--- src/rtl/instr_decode_stage.sv ---
// instr_decode_stage: MIPS decode stage with a registered output and a one-entry skid buffer
// Ports: clk/rst_n (async active-low), flush (sync discard), in_valid/in_ready + instr/pc in,
//        out_valid/out_ready + opcode/rs/rt/rd/shamt/funct/itype/imm_ext/jtarget out.
module instr_decode_stage #(
  parameter int XLEN = 32,
  parameter bit ZEXT_LOGIC = 1
) (
  input  logic            clk,
  input  logic            rst_n,
  input  logic            flush,
  input  logic            in_valid,
  output logic            in_ready,
  input  logic [31:0]     instr,
  input  logic [XLEN-1:0] pc,
  output logic            out_valid,
  input  logic            out_ready,
  output logic [5:0]      opcode,
  output logic [5:0]      funct,
  output logic [4:0]      rs,
  output logic [4:0]      rt,
  output logic [4:0]      rd,
  output logic [4:0]      shamt,
  output logic [1:0]      itype,
  output logic [XLEN-1:0] imm_ext,
  output logic [XLEN-1:0] jtarget
);
  typedef struct packed {
    logic [5:0]      op;
    logic [4:0]      rs;
    logic [4:0]      rt;
    logic [4:0]      rd;
    logic [4:0]      sh;
    logic [5:0]      fn;
    logic [1:0]      ty;
    logic [XLEN-1:0] imm;
    logic [XLEN-1:0] jt;
  } dec_t;
  dec_t d, o, s;
  logic [5:0] op;
  logic r_ty, j_ty, lg, ld;
  logic [XLEN-1:0] pc4, sx, bofs;
  always_comb begin
    op = instr[31:26];
    r_ty = op == 6'h00;
    j_ty = op == 6'h02 || op == 6'h03;
    lg = ZEXT_LOGIC && op >= 6'h0C && op <= 6'h0E;
    pc4 = pc + XLEN'(4);
    sx = XLEN'($signed(instr[15:0]));
    bofs = XLEN'($signed({instr[15:0], 2'b00}));
    d.op = op;
    d.rs = j_ty ? 5'd0 : instr[25:21];
    d.rt = j_ty ? 5'd0 : instr[20:16];
    d.rd = r_ty ? instr[15:11] : op == 6'h03 ? 5'd31 : 5'd0;
    d.sh = r_ty ? instr[10:6] : 5'd0;
    d.fn = r_ty ? instr[5:0] : 6'd0;
    d.ty = r_ty ? 2'b00 : j_ty ? 2'b10 : 2'b01;
    d.imm = (r_ty || j_ty) ? '0 : op == 6'h0F ? XLEN'($signed({instr[15:0], 16'h0000})) : lg ? XLEN'(instr[15:0]) : sx;
    d.jt = r_ty ? '0 : j_ty ? {pc4[XLEN-1:28], instr[25:0], 2'b00} : pc4 + bofs;
  end
  // the output register may take a new entry when empty or draining this cycle
  assign ld = !out_valid || out_ready;
  // in_ready is its own flop and is the complement of the skid-full state
  always_ff @(posedge clk or negedge rst_n)
    if (!rst_n) begin
      out_valid <= 1'b0;
      in_ready <= 1'b1;
      o <= '0;
      s <= '0;
    end else if (flush) begin
      out_valid <= 1'b0;
      in_ready <= 1'b1;
    end else if (ld) begin
      if (!in_ready) begin
        o <= s;
        out_valid <= 1'b1;
        in_ready <= 1'b1;
      end else begin
        out_valid <= in_valid;
        if (in_valid) o <= d;
      end
    end else if (in_valid && in_ready) begin
      s <= d;
      in_ready <= 1'b0;
    end
  assign opcode = o.op;
  assign rs = o.rs;
  assign rt = o.rt;
  assign rd = o.rd;
  assign shamt = o.sh;
  assign funct = o.fn;
  assign itype = o.ty;
  assign imm_ext = o.imm;
  assign jtarget = o.jt;
endmodule
--- config.mk ---
export PLATFORM = ihp-sg13g2
export DESIGN_NAME = instr_decode_stage
export DESIGN_NICKNAME = d
export VERILOG_FILES = /design/src/rtl/instr_decode_stage.sv
export SDC_FILE = /design/constraint.sdc
export NUM_CORES = 1
export LEC_CHECK = 0
export ABC_AREA = 0
export BUFFER_PORTS_ARGS = -buffer_cell sg13g2_buf_2
export CAP_MARGIN = 25
export CORE_UTILIZATION = 35
export CTS_BUF_LIST = sg13g2_buf_16
export CTS_CLUSTER_SIZE = 4
export DETAILED_ROUTE_END_ITERATION = 7
export SETUP_SLACK_MARGIN = 0.1
export SKIP_CTS_REPAIR_TIMING = 1
export SYNTH_ARGS = -nofsm -noshare
export SYNTH_HDL_FRONTEND = slang
export SYNTH_SLANG_ARGS = --single-unit
--- constraint.sdc ---
create_clock -name clk -period 3.6 [get_ports clk]
set_clock_uncertainty 0.1 [all_clocks]
set_input_delay 0.54 -clock clk [delete_from_list [all_inputs] [get_ports clk]]
set_output_delay 0.54 -clock clk [all_outputs]
set_load 0.02 [all_outputs]
# --- After elaboration in Yosys (flattened, before gate mapping) ---
# Index checks and enable logic that the tools add are counted.
word_totals:
  regBits: 198
  out_inout_bits: 100
  elab_cells: 62
  in_bits: 69
classes:
  muxes: 21
  n_addsub: 2
  n_eq_ne: 4
  reduce_logical: 11
  order_cmp: 2
  n_bitwise: 2
op_table:
  columns: ["op", "n"]
  rows:
  - ["2-to-1 mux 98 bit", 2]
  - ["2-to-1 mux 32 bit", 5]
  - ["adder 32 x 3 -> 32 bit, second input constant", 1]
  - ["adder 32 bit", 1]
  - ["2-to-1 mux 5 bit", 5]
  - ["== test 6 x 2 -> 1 bit, second input constant", 2]
  - ["== test 6 x 4 -> 1 bit, second input constant", 1]
  - [">= comparator 6 x 4 -> 1 bit, second input constant", 1]
  - ["less-or-equal comparator 6 x 4 -> 1 bit, second input constant", 1]
  - ["logical NOT 6 bit", 1]
  - ["2-to-1 mux 1 bit", 6]
  - ["2-to-1 mux 6 bit", 1]
  - ["AND reduction 3 bit", 2]
  - ["2-to-1 mux 2 bit", 2]
  - ["logical OR 1 bit", 3]
  - ["nonzero test 3 bit", 1]
  - ["logical AND 1 bit", 2]
  - ["!= test 2 bit, second input constant", 1]
  - ["inverter 1 bit", 2]
  - ["nonzero test 2 bit", 1]
  - ["logical NOT 1 bit", 1]

# --- Depth between registers and ports, before layout ---
# Gate-level depths: netlist of the first run.
logic_depth:
  depth_word: 7
  ltp_mapped: 16
  mapped_depth_nobuf: 12

# --- Worst setup path before layout of the first run ---
# No wires, ideal clock.
synth_path:
  path_type: "input-to-reg"
  startpoint: "in pc[6]"
  endpoint: "reg o, in the netlist jtarget[29]"
  setup_time_ns: 0.127
  arrival_time_ns: 2.578
  t_required_ns: 3.373
  setup_slack_ns: 0.795
  path_stages: 16
  path_buffers: 4
  path_cell_list: "buf_8 nand4_1 buf_4 or4_1 buf_4 a221oi_1 and2_1 a221oi_1 nand3b_1 a21o_1 buf_4 a22oi_1 mux2_1 nor2_2 mux2_1 a22oi_1"
synth_between:
  elab_chain_cells: 6
synth_rtl:
  columns: ["item", "line_no", "text"]
  rows:
  - ["start: declaration", "14", "input logic [XLEN-1:0] pc,"]
  - ["adder 32 x 3 -> 32 bit (*)", "47", "pc4 = pc + XLEN'(4);"]
  - ["adder 32 bit", "58", "d.jt = r_ty ? '0 : j_ty ? {pc4[XLEN-1:28], instr[25:0], 2'b00} : pc4 + bofs;"]
  - ["2-to-1 mux 32 bit (*) (2 in series)", "58", null]
  - ["2-to-1 mux 98 bit (*)", "79", "if (in_valid) o <= d;"]
  - ["2-to-1 mux 98 bit (*)", "73", "if (!in_ready) begin"]
  - ["end signal: assignment", "74", "o <= s;"]
  - ["end: declaration", "38", "dec_t d, o, s;"]
# Mark *: on every way between the ends. The rest lies on a longest branch, timed or not. The select of a mux whose other input is x is not followed.
# A chain may end at the register's enable or synchronous reset.

# --- Final worst setup path of the first run ---
layout_path:
  startpoint: "in pc[8]"
  endpoint: "reg o, in the netlist jtarget[28]"
# The elaborated chain is that of the path after synthesis.

==> results of run 1 <==
[layout by cell type (no fill, tap or decap), drive strengths merged]
| cell | n |
|---|---|
| buf | 397 |
| nand2 | 259 |
| o21ai | 223 |
| dfrbpq | 198 |
| a21oi | 154 |
| nor2 | 125 |
| xnor2 | 56 |
| inv | 49 |
| nand3 | 33 |
| nor3 | 33 |
| mux2 | 29 |
| and2 | 27 |
| a22oi | 22 |
| a21o | 21 |
| nand4 | 21 |
| and3 | 20 |
| a221oi | 19 |
| nor4 | 19 |
| or2 | 17 |
| nand2b | 15 |
| xor2 | 12 |
| nor2b | 10 |
| or3 | 9 |
| and4 | 9 |
| nand3b | 6 |
| or4 | 5 |
[power by group]
group	internal, uW	switching, uW
clock network	1980	789
registers	3490	138
logic	352	578
total	5820	1510
[sequential cells by signal, summed over array words and instances, names as in the netlist, 2 cells and up]
name     cells
rt           5
rs           5
shamt        5
s           98
rd           5
itype        2
opcode       6
jtarget     32
funct        6
imm_ext     32
[layer usage]
| layer | track usage [%] | part of all wire (%) |
|---|---|---|
| Metal5 | 0 | 0.063 |
| Metal3 | 14.4 | 46 |
| Metal2 | 21.2 | 51 |
| Metal4 | 0.105 | 3.3 |
[area by class of cell]
| type | instances | area, sq um |
|---|---|---|
| Fill cell | 3869 | 35500 |
| Inverter | 43 | 234 |
| Clock inverter | 6 | 32.7 |
| Sequential cell | 198 | 9700 |
| Clock buffer | 49 | 2220 |
| Timing Repair Buffer | 348 | 2840 |
| Multi-Input combinational cell | 1144 | 10900 |
[stage by stage]
step,hold WS [ns],cells
floorplan,0.161,1533
global placement,0.170,1733
detailed placement,0.175,1733
CTS,0.181,1788
global route,0.191,1788
finish,0.179,1788
[worst max-delay path, cell delays in order]
cell      delay, ns
buf_2          0.08
nand4_1        0.36
nor4_2         0.34
buf_1          0.21
buf_1          0.13
nand4_1        0.20
nor2_1         0.15
o21ai_1        0.11
a22oi_1        0.18
a221oi_1       0.15
or4_1          0.21
and3_1         0.10
a221oi_1       0.23
a221oi_1       0.11
[worst max path at each step]
| stage | startpoint | to | slack, ns | depth (start not counted) |
|---|---|---|---|---|
| 2_1_floorplan | pc[6] | jtarget[29]$_DFFE_PN0P_ | 0.79 | 16 |
| 3_3_place_gp | pc[8] | jtarget[27]$_DFFE_PN0P_ | 0.38 | 13 |
| 3_5_place_dp | pc[8] | jtarget[27]$_DFFE_PN0P_ | 0.30 | 13 |
| 4_1_cts | pc[8] | jtarget[27]$_DFFE_PN0P_ | 0.63 | 13 |
| 5_1_grt | pc[8] | jtarget[28]$_DFFE_PN0P_ | 0.31 | 14 |
| 6_report | pc[8] | jtarget[28]$_DFFE_PN0P_ | 0.55 | 14 |
[synthesized netlist by cell type (all sizes together)]
master    n
a22oi    22
dfrbpq  198
nand2   259
or2      17
a21o     21
nand2b   15
a21oi   154
mux2     29
nand3b    6
nor2b    10
a221oi   19
nand3    33
or4       5
xnor2    56
and2     27
inv      43
or3       9
and3     20
buf     148
xor2     12
o21ai   223
nor3     33
and4      9
nand4    21
nor2    125
nor4     19
[cells by family after synthesis]
family	count (synthesis)	share of synthesized area [%]
and+or+nand+nor	608	23.5
AOI/OAI and AO/OA	439	19.1
DFF	198	44.1
buffers and inverters	191	6.47
xor gates and xnor gates	68	4.48
muxes	29	2.39
==> flow_summary.ini, run 1 <==
[global_routing]
grt_pass1_wl_microns = 83300
grt_start_max_net_pins = 17
gr-usage-all-layers_pct = 8.77
grt_antenna_before_repair = 0
grt-ovfl-total = 0
grt_pass1_vias = 11700

[worst_setup_path]
critPathMaxFanout = 7
reg2reg_depth = 10
worstReg2RegEnd = imm_ext[9]$_DFFE_PN0P_
critPathArrivalTime_ns = 3.10
path_class = primary input to register
required_ns = 3.65
worstSetupEndpointType = register
reg2reg_from = in_ready$_DFFE_PN1P_
r2r_setup_slack_ns = 1.66
startpoint_type = primary input

[pwr]
finalPower_uw = 7330
ir_drop_mv = 7.91
leakage_uw = 2.36
cellPowerDensity_mw_per_mm2 = 283

[floorplan]
io_pins = 169
die_area_sq_mm = 0.0817
rows = 65
die_h_microns = 286
taps = 0
core_area_sq_mm = 0.0614
die_w_microns = 286
initial_core_util_pct = 35.8

[sta]
rsz0062_at_grt = false
drv_fanout = 1
maxSlewViolCount = 0
tightest_slew_ns = 0.400
period_needed_ns = 3.05
setup_viol = 0
post-route-period-util_pct = 84.7
max_clock_freq_mhz = 328
slew_headroom_pct = 84.1
worst_slack_ns = 0.552
fin_tns_setup_ns = 0
finalHoldViolations = 0

[synthesis]
synthCells = 1533
synth.area.top_cells = dfrbpq_1, o21ai_1, nand2_1
syn_nets = 1602
ys_seq_area_share_pct = 44.1
yosysUniqueCellTypes = 34
post-synth-top-area-fraction_pct = 44.1
syn_area_sq_mm = 0.0220
synth_seq_cells = 198
yosysTopAreaCell = dfrbpq_1
yosysWarnings = 1
syn_area_per_cell_sq_um = 14.4

[route]
wl_metal2_microns = 28200
wl_metal4_microns = 1830
via_per_inst = 6.59
post_drt_wl_per_cell_microns = 31.1
routed_wl_microns = 55600
firstDrtPassIters = 5
vias = 11800
ant_nets = 0
route.metal3.wl_microns = 25500
post-route-drc-count = 0
initialDrtViolationCount = 851

[place]
dpl_cell_area_sq_mm = 0.0237
portBuffers = 168
dp_slack_ns = 0.302
finalWeightedCongestion = 0.516
dpl.hpwl_microns = 44400

[min_path]
hp-start = s[53]$_DFFE_PN0P_
holdPathStages = 2
hold_path_class = register to register
hold_end = s[53]$_DFFE_PN0P_

[cells_and_area]
diodes = 0
final_util_pct = 42.2
drive_gt1_share_pct = 13.0
areaGrowthSynthToFinish_pct = 17.8
fin_nets = 1853
final_area_sq_mm = 0.0259

[clock_tree]
clockRootBuffer = buf_16
clock_latency_ns = 0.29
clockBufferDepth = 3
cts_made_buffers = 49
cts_tree = built
htreeDepth = 5
clock_sinks = 198
path_clk_slew_ns = 0.02

[outcome]
status = finished, violations left
violations = fanout limit

[run]
maxCapViolCount = 0
No activity file was read; power rests on OpenSTA's default activity.
==> run 2: changes to the inputs <==
==> constraint.sdc (replaced) <==
create_clock -name clk -period 3 [get_ports clk]
set_clock_uncertainty 0.1 [all_clocks]
set_input_delay 0.45 -clock clk [delete_from_list [all_inputs] [get_ports clk]]
set_output_delay 0.45 -clock clk [all_outputs]
set_load 0.02 [all_outputs]
==> run 2 against run 1 <==
Net effect:
- the flow still finishes with violations (fanout limit)
- first-iteration DRC count shrank 15%
- final cell count grew 2.2%
- setup slack lost 0.25 ns
- critical path depth grew 2
==> flow_summary.ini, run 2 (same netlist as run 1, synthesis figures left out) <==
[sta]
drv_fanout = 1
maxSlewViolCount = 0
fin_tns_setup_ns = 0
post-route-period-util_pct = 89.9
tightest_slew_ns = 0.382
rsz0062_at_grt = false
slew_headroom_pct = 84.8
finalHoldViolations = 0
max_clock_freq_mhz = 371
worst_slack_ns = 0.303
period_needed_ns = 2.70
setup_viol = 0

[place]
dpl.hpwl_microns = 45400
dp_slack_ns = 0.0241
portBuffers = 168
dpl.cell_count = 1773
finalWeightedCongestion = 0.495

[worst_setup_path]
critPathArrivalTime_ns = 2.75
required_ns = 3.05
critPathMaxFanout = 7
worstSetupEndpointType = register
path_class = primary input to register
startpoint_type = primary input

[clock_tree]
path_clk_slew_ns = 0.02
cts_tree = built
clockRootBuffer = buf_16
clockBufferDepth = 3
cts_made_buffers = 49
clock_latency_ns = 0.29
htreeDepth = 5
clock_sinks = 198

[route]
post-route-drc-count = 0
post_drt_wl_per_cell_microns = 30.6
ant_nets = 0
initialDrtViolationCount = 721
firstDrtPassIters = 5
via_per_inst = 6.54
vias = 12000
routed_wl_microns = 56000

[cells_and_area]
largest_register_ffs = 98
diodes = 0
drive_gt1_share_pct = 13.0
final_util_pct = 42.7
fin_nets = 1893
areaGrowthSynthToFinish_pct = 19.1
top_register = s
fin_cells = 1828
final_cell_mix = nand2_1, o21ai_1, buf_1
final_common_cell = nand2_1

[pwr]
p_int_uw = 6990
swShare_pct = 20.7
seqPwrFrac_pct = 49.3
p_clk_share_pct = 37.8
combPwrFrac_pct = 12.8
switchingPower_uw = 1830
finalPower_uw = 8820
cellPowerDensity_mw_per_mm2 = 336
leakage_uw = 2.34
ir_drop_mv = 14.3

[outcome]
status = finished, violations left
violations = fanout limit

[floorplan]
initial_core_util_pct = 35.8
taps = 0
rows = 65
die_area_sq_mm = 0.0817
die_w_microns = 286
io_pins = 169
die_h_microns = 286
core_area_sq_mm = 0.0614

[global_routing]
grt-ovfl-total = 0
grt_start_max_net_pins = 17
grt_pass1_vias = 11900
grt_antenna_before_repair = 0
grt_pass1_wl_microns = 84200
gr-usage-all-layers_pct = 8.92

[run]
maxCapViolCount = 0

[min_path]
hold_path_class = register to register
-- run 2: worst paths after layout --
path	from	endpoint	slack, ns	depth (start not counted)
setup / recovery	pc[2]	s[19]$_DFFE_PN0P_	0.30	16
setup reg to reg	in_ready$_DFFE_PN1P_	imm_ext[7]$_DFFE_PN0P_	1.17	9
hold / removal	shamt[1]$_DFFE_PN0P_	shamt[1]$_DFFE_PN0P_	0.18	2
min in group asynchronous	rst_n	imm_ext[7]$_DFFE_PN0P_	0.34	1
max in group asynchronous	rst_n	jtarget[26]$_DFFE_PN0P_	1.64	5
hold reg to reg	shamt[1]$_DFFE_PN0P_	shamt[1]$_DFFE_PN0P_	0.18	2
-- run 2: critical path, cell delays in order --
cell,delay [ns]
buf_2,0.08
buf_1,0.14
nor3_1,0.16
a22oi_1,0.14
a221oi_1,0.21
or4_1,0.18
a221oi_1,0.08
buf_1,0.13
a221oi_1,0.23
buf_1,0.17
o21ai_1,0.13
a221oi_1,0.19
a22oi_1,0.10
xnor2_1,0.10
a21oi_1,0.12
o21ai_1,0.12
-- run 2: stage by stage --
step	instance area, sq um	hold WS [ns]
after global placement	24000	0.169
final	26200	0.179
after floorplan	22000	0.161
after detailed placement	24000	0.175
after global routing	26200	0.154
after CTS	26200	0.167
-- run 2: power by group through the flow --
| stage | logic (uW) | clock network (uW) | registers [uW] |
|---|---|---|---|
| final | 1130 | 3340 | 4350 |
| after global routing | 1260 | 3460 | 4390 |
| after CTS | 1150 | 3350 | 4350 |
| after detailed placement | 1140 | 0 | 4370 |
| after global placement | 1110 | 0 | 4370 |
| after floorplan | 569 | 0 | 4440 |
-- run 2: cell type report --
class | instances | area (sq um)
clock inverters | 6 | 32.7
multi-input cells | 1144 | 10900
clock buffers | 49 | 2220
fillers | 3890 | 35200
repair buffers | 388 | 3140
inverters | 43 | 234
flip-flops and latches | 198 | 9700
-- run 2: layer usage --
metal	routed length, microns	global-route usage, %	part of all wire (%)
Metal5	30	0	0.054
Metal4	1930	0.0893	3.4
Metal3	24900	14.1	44
Metal2	29200	22.2	52
==> run 3: changes to the inputs <==
==> constraint.sdc (replaced) <==
create_clock -name clk -period 2.4 [get_ports clk]
set_clock_uncertainty 0.1 [all_clocks]
set_input_delay 0.36 -clock clk [delete_from_list [all_inputs] [get_ports clk]]
set_output_delay 0.36 -clock clk [all_outputs]
set_load 0.02 [all_outputs]
==> run 3 against run 2 <==
Net effect:
- non-clock buffer count increased by 201
- sequential power increased by 26%
- utilization increased by 3.3 points
- worst hold slack got worse by 0.071 ns
- first-iteration DRC count decreased by 7.8%
- cell area increased by 7.6%
- wire length increased by 2.6%
- the flow finishes with violations (fanout limit, setup timing)
- final cell count increased by 11%
- total power increased by 26%
- largest cell class unchanged
- die area unchanged
- via count increased by 4.3%
==> flow_summary.ini, run 3 (same netlist as run 1, synthesis figures left out) <==
[sta]
slew_headroom_pct = 83.2
max_clock_freq_mhz = 382
post-route-period-util_pct = 109
setup_viol = 30
rsz0062_at_grt = true
tightest_slew_ns = 0.420
finalHoldViolations = 0
hold-worst-slack_ns = 0.108
worst_slack_ns = -0.220
drv_fanout = 1
maxSlewViolCount = 0
period_needed_ns = 2.62

[worst_setup_path]
critPathArrivalTime_ns = 2.67
crit_family = buffers and inverters
path_class = primary input to register
critPathMaxFanout = 8
worstSetupEndpointType = register
startpoint_type = primary input
required_ns = 2.45
slowest_stage = nand4_1
crit_chain = buf_16, nand4_1, buf_4, buf_16, nor4_2, buf_2, nand3b_1, a21o_1, nand3_1, buf_2, buf_1, and2_1, a21oi_2, a22oi_1, buf_2, buf_8, mux2_1, nor2_2, mux2_1, a22oi_1
cp_common_cell = buf_2
worst-path-buf-inv = 8
cp_slowest_stage_delay_ns = 0.20

[route]
wl_metal4_microns = 2070
post_drt_wl_per_cell_microns = 28.3
firstDrtPassIters = 4
wl_metal2_microns = 30000
routed_wl_microns = 57500
via_per_inst = 6.15
ant_nets = 0
vias = 12500
initialDrtViolationCount = 665
route.metal3.wl_microns = 25400
post-route-drc-count = 0

[clock_tree]
clock_sinks = 198
clockRootBuffer = buf_16
clockBufferDepth = 3
cts_made_buffers = 49
path_clk_slew_ns = 0.02
htreeDepth = 5
clock_latency_ns = 0.29
cts_tree = built

[place]
finalWeightedCongestion = 0.503
portBuffers = 168
dpl.hpwl_microns = 46600
dpl_cell_area_sq_mm = 0.0254

[cells_and_area]
final_common_cell = buf_1
fillers = 3752
final_cell_mix = buf_1, nand2_1, o21ai_1
drive_gt1_share_pct = 14.9
diodes = 0
largest_register_ffs = 98
multi_input_area_sq_mm = 0.0110
fin_nets = 2094
top_register = s
final_area_sq_mm = 0.0282
areaGrowthSynthToFinish_pct = 28.2
regArea_sq_mm = 0.00970

[global_routing]
grt-ovfl-total = 0
use_metal4_pct = 0.137
grt_start_max_net_pins = 17
gr-usage-all-layers_pct = 9.02
grt_pass1_vias = 12500
grt_pass1_wl_microns = 86700
top_usage_layer = Metal2
grt_antenna_before_repair = 0
metal2_usage_pct = 22.4
grt_use_metal3_pct = 14.3

[pwr]
cellPowerDensity_mw_per_mm2 = 394
ir_drop_mv = 14.1
leakage_uw = 2.25

[floorplan]
rows = 65
taps = 0
die_w_microns = 286
initial_core_util_pct = 35.8
io_pins = 169
die_h_microns = 286
core_area_sq_mm = 0.0614
die_area_sq_mm = 0.0817

[outcome]
status = finished, violations left
violations = fanout limit, setup timing

[run]
maxCapViolCount = 0

[min_path]
hold_path_class = primary input to register
==> run 3: changes by cell type in the layout (fill, tap and decap cells not counted), sizes merged <==
cell  delta
buf    +201
==> run 3: area by class of cell <==
class | instances | area share, %
clock buffers | 49 | 7.88
clock inverters | 6 | 0.116
multi-input cells | 1144 | 39.1
inverters | 43 | 0.829
repair buffers | 589 | 17.7
flip-flops and latches | 198 | 34.4
==> run 3: path summary, 6_finish.rpt <==
| check | from | end | slack [ns] | depth (start not counted) |
|---|---|---|---|---|
| max | pc[9] | jtarget[29]$_DFFE_PN0P_ | -0.22 | 20 |
| min | flush | out_valid$_DFFE_PN0P_ | 0.11 | 2 |
| max reg2reg | in_ready$_DFFE_PN1P_ | imm_ext[20]$_DFFE_PN0P_ | 0.65 | 9 |
| min reg2reg | rd[1]$_DFFE_PN0P_ | rd[1]$_DFFE_PN0P_ | 0.18 | 2 |
| max in group asynchronous | rst_n | s[25]$_DFFE_PN0P_ | 1.24 | 4 |
| min in group asynchronous | rst_n | imm_ext[10]$_DFFE_PN0P_ | 0.43 | 2 |
==> run 3: through the flow <==
step / utilization (%) / total power (uW) / setup WS, ns / TNS, ns / cells
5_1_grt: 45.9 / 11500 / -0.341 / -8.03 / 2029
3_3_place_gp: 41.4 / 6920 / -0.412 / -10.99 / 1952
2_1_floorplan: - / 6280 / -0.168 / -0.969 / 1533
6_report: 45.9 / 11100 / -0.220 / -3.79 / 2029
4_1_cts: 45.1 / 11100 / -0.136 / -2.00 / 2007
3_5_place_dp: 41.4 / 6970 / -0.455 / -12.60 / 1952
==> run 3: where the power goes <==
part | total (uW) | switching, uW | internal [uW]
combinational | 1510 | 896 | 616
clock | 4150 | 1190 | 2960
sequential | 5470 | 228 | 5240
==> run 3: per-layer routing <==
metal,part of all wire (%),up-vias
Metal5,0.0070,-
Metal4,3.6,2
Metal3,44,374
Metal2,52,5709
Metal1,-,6395
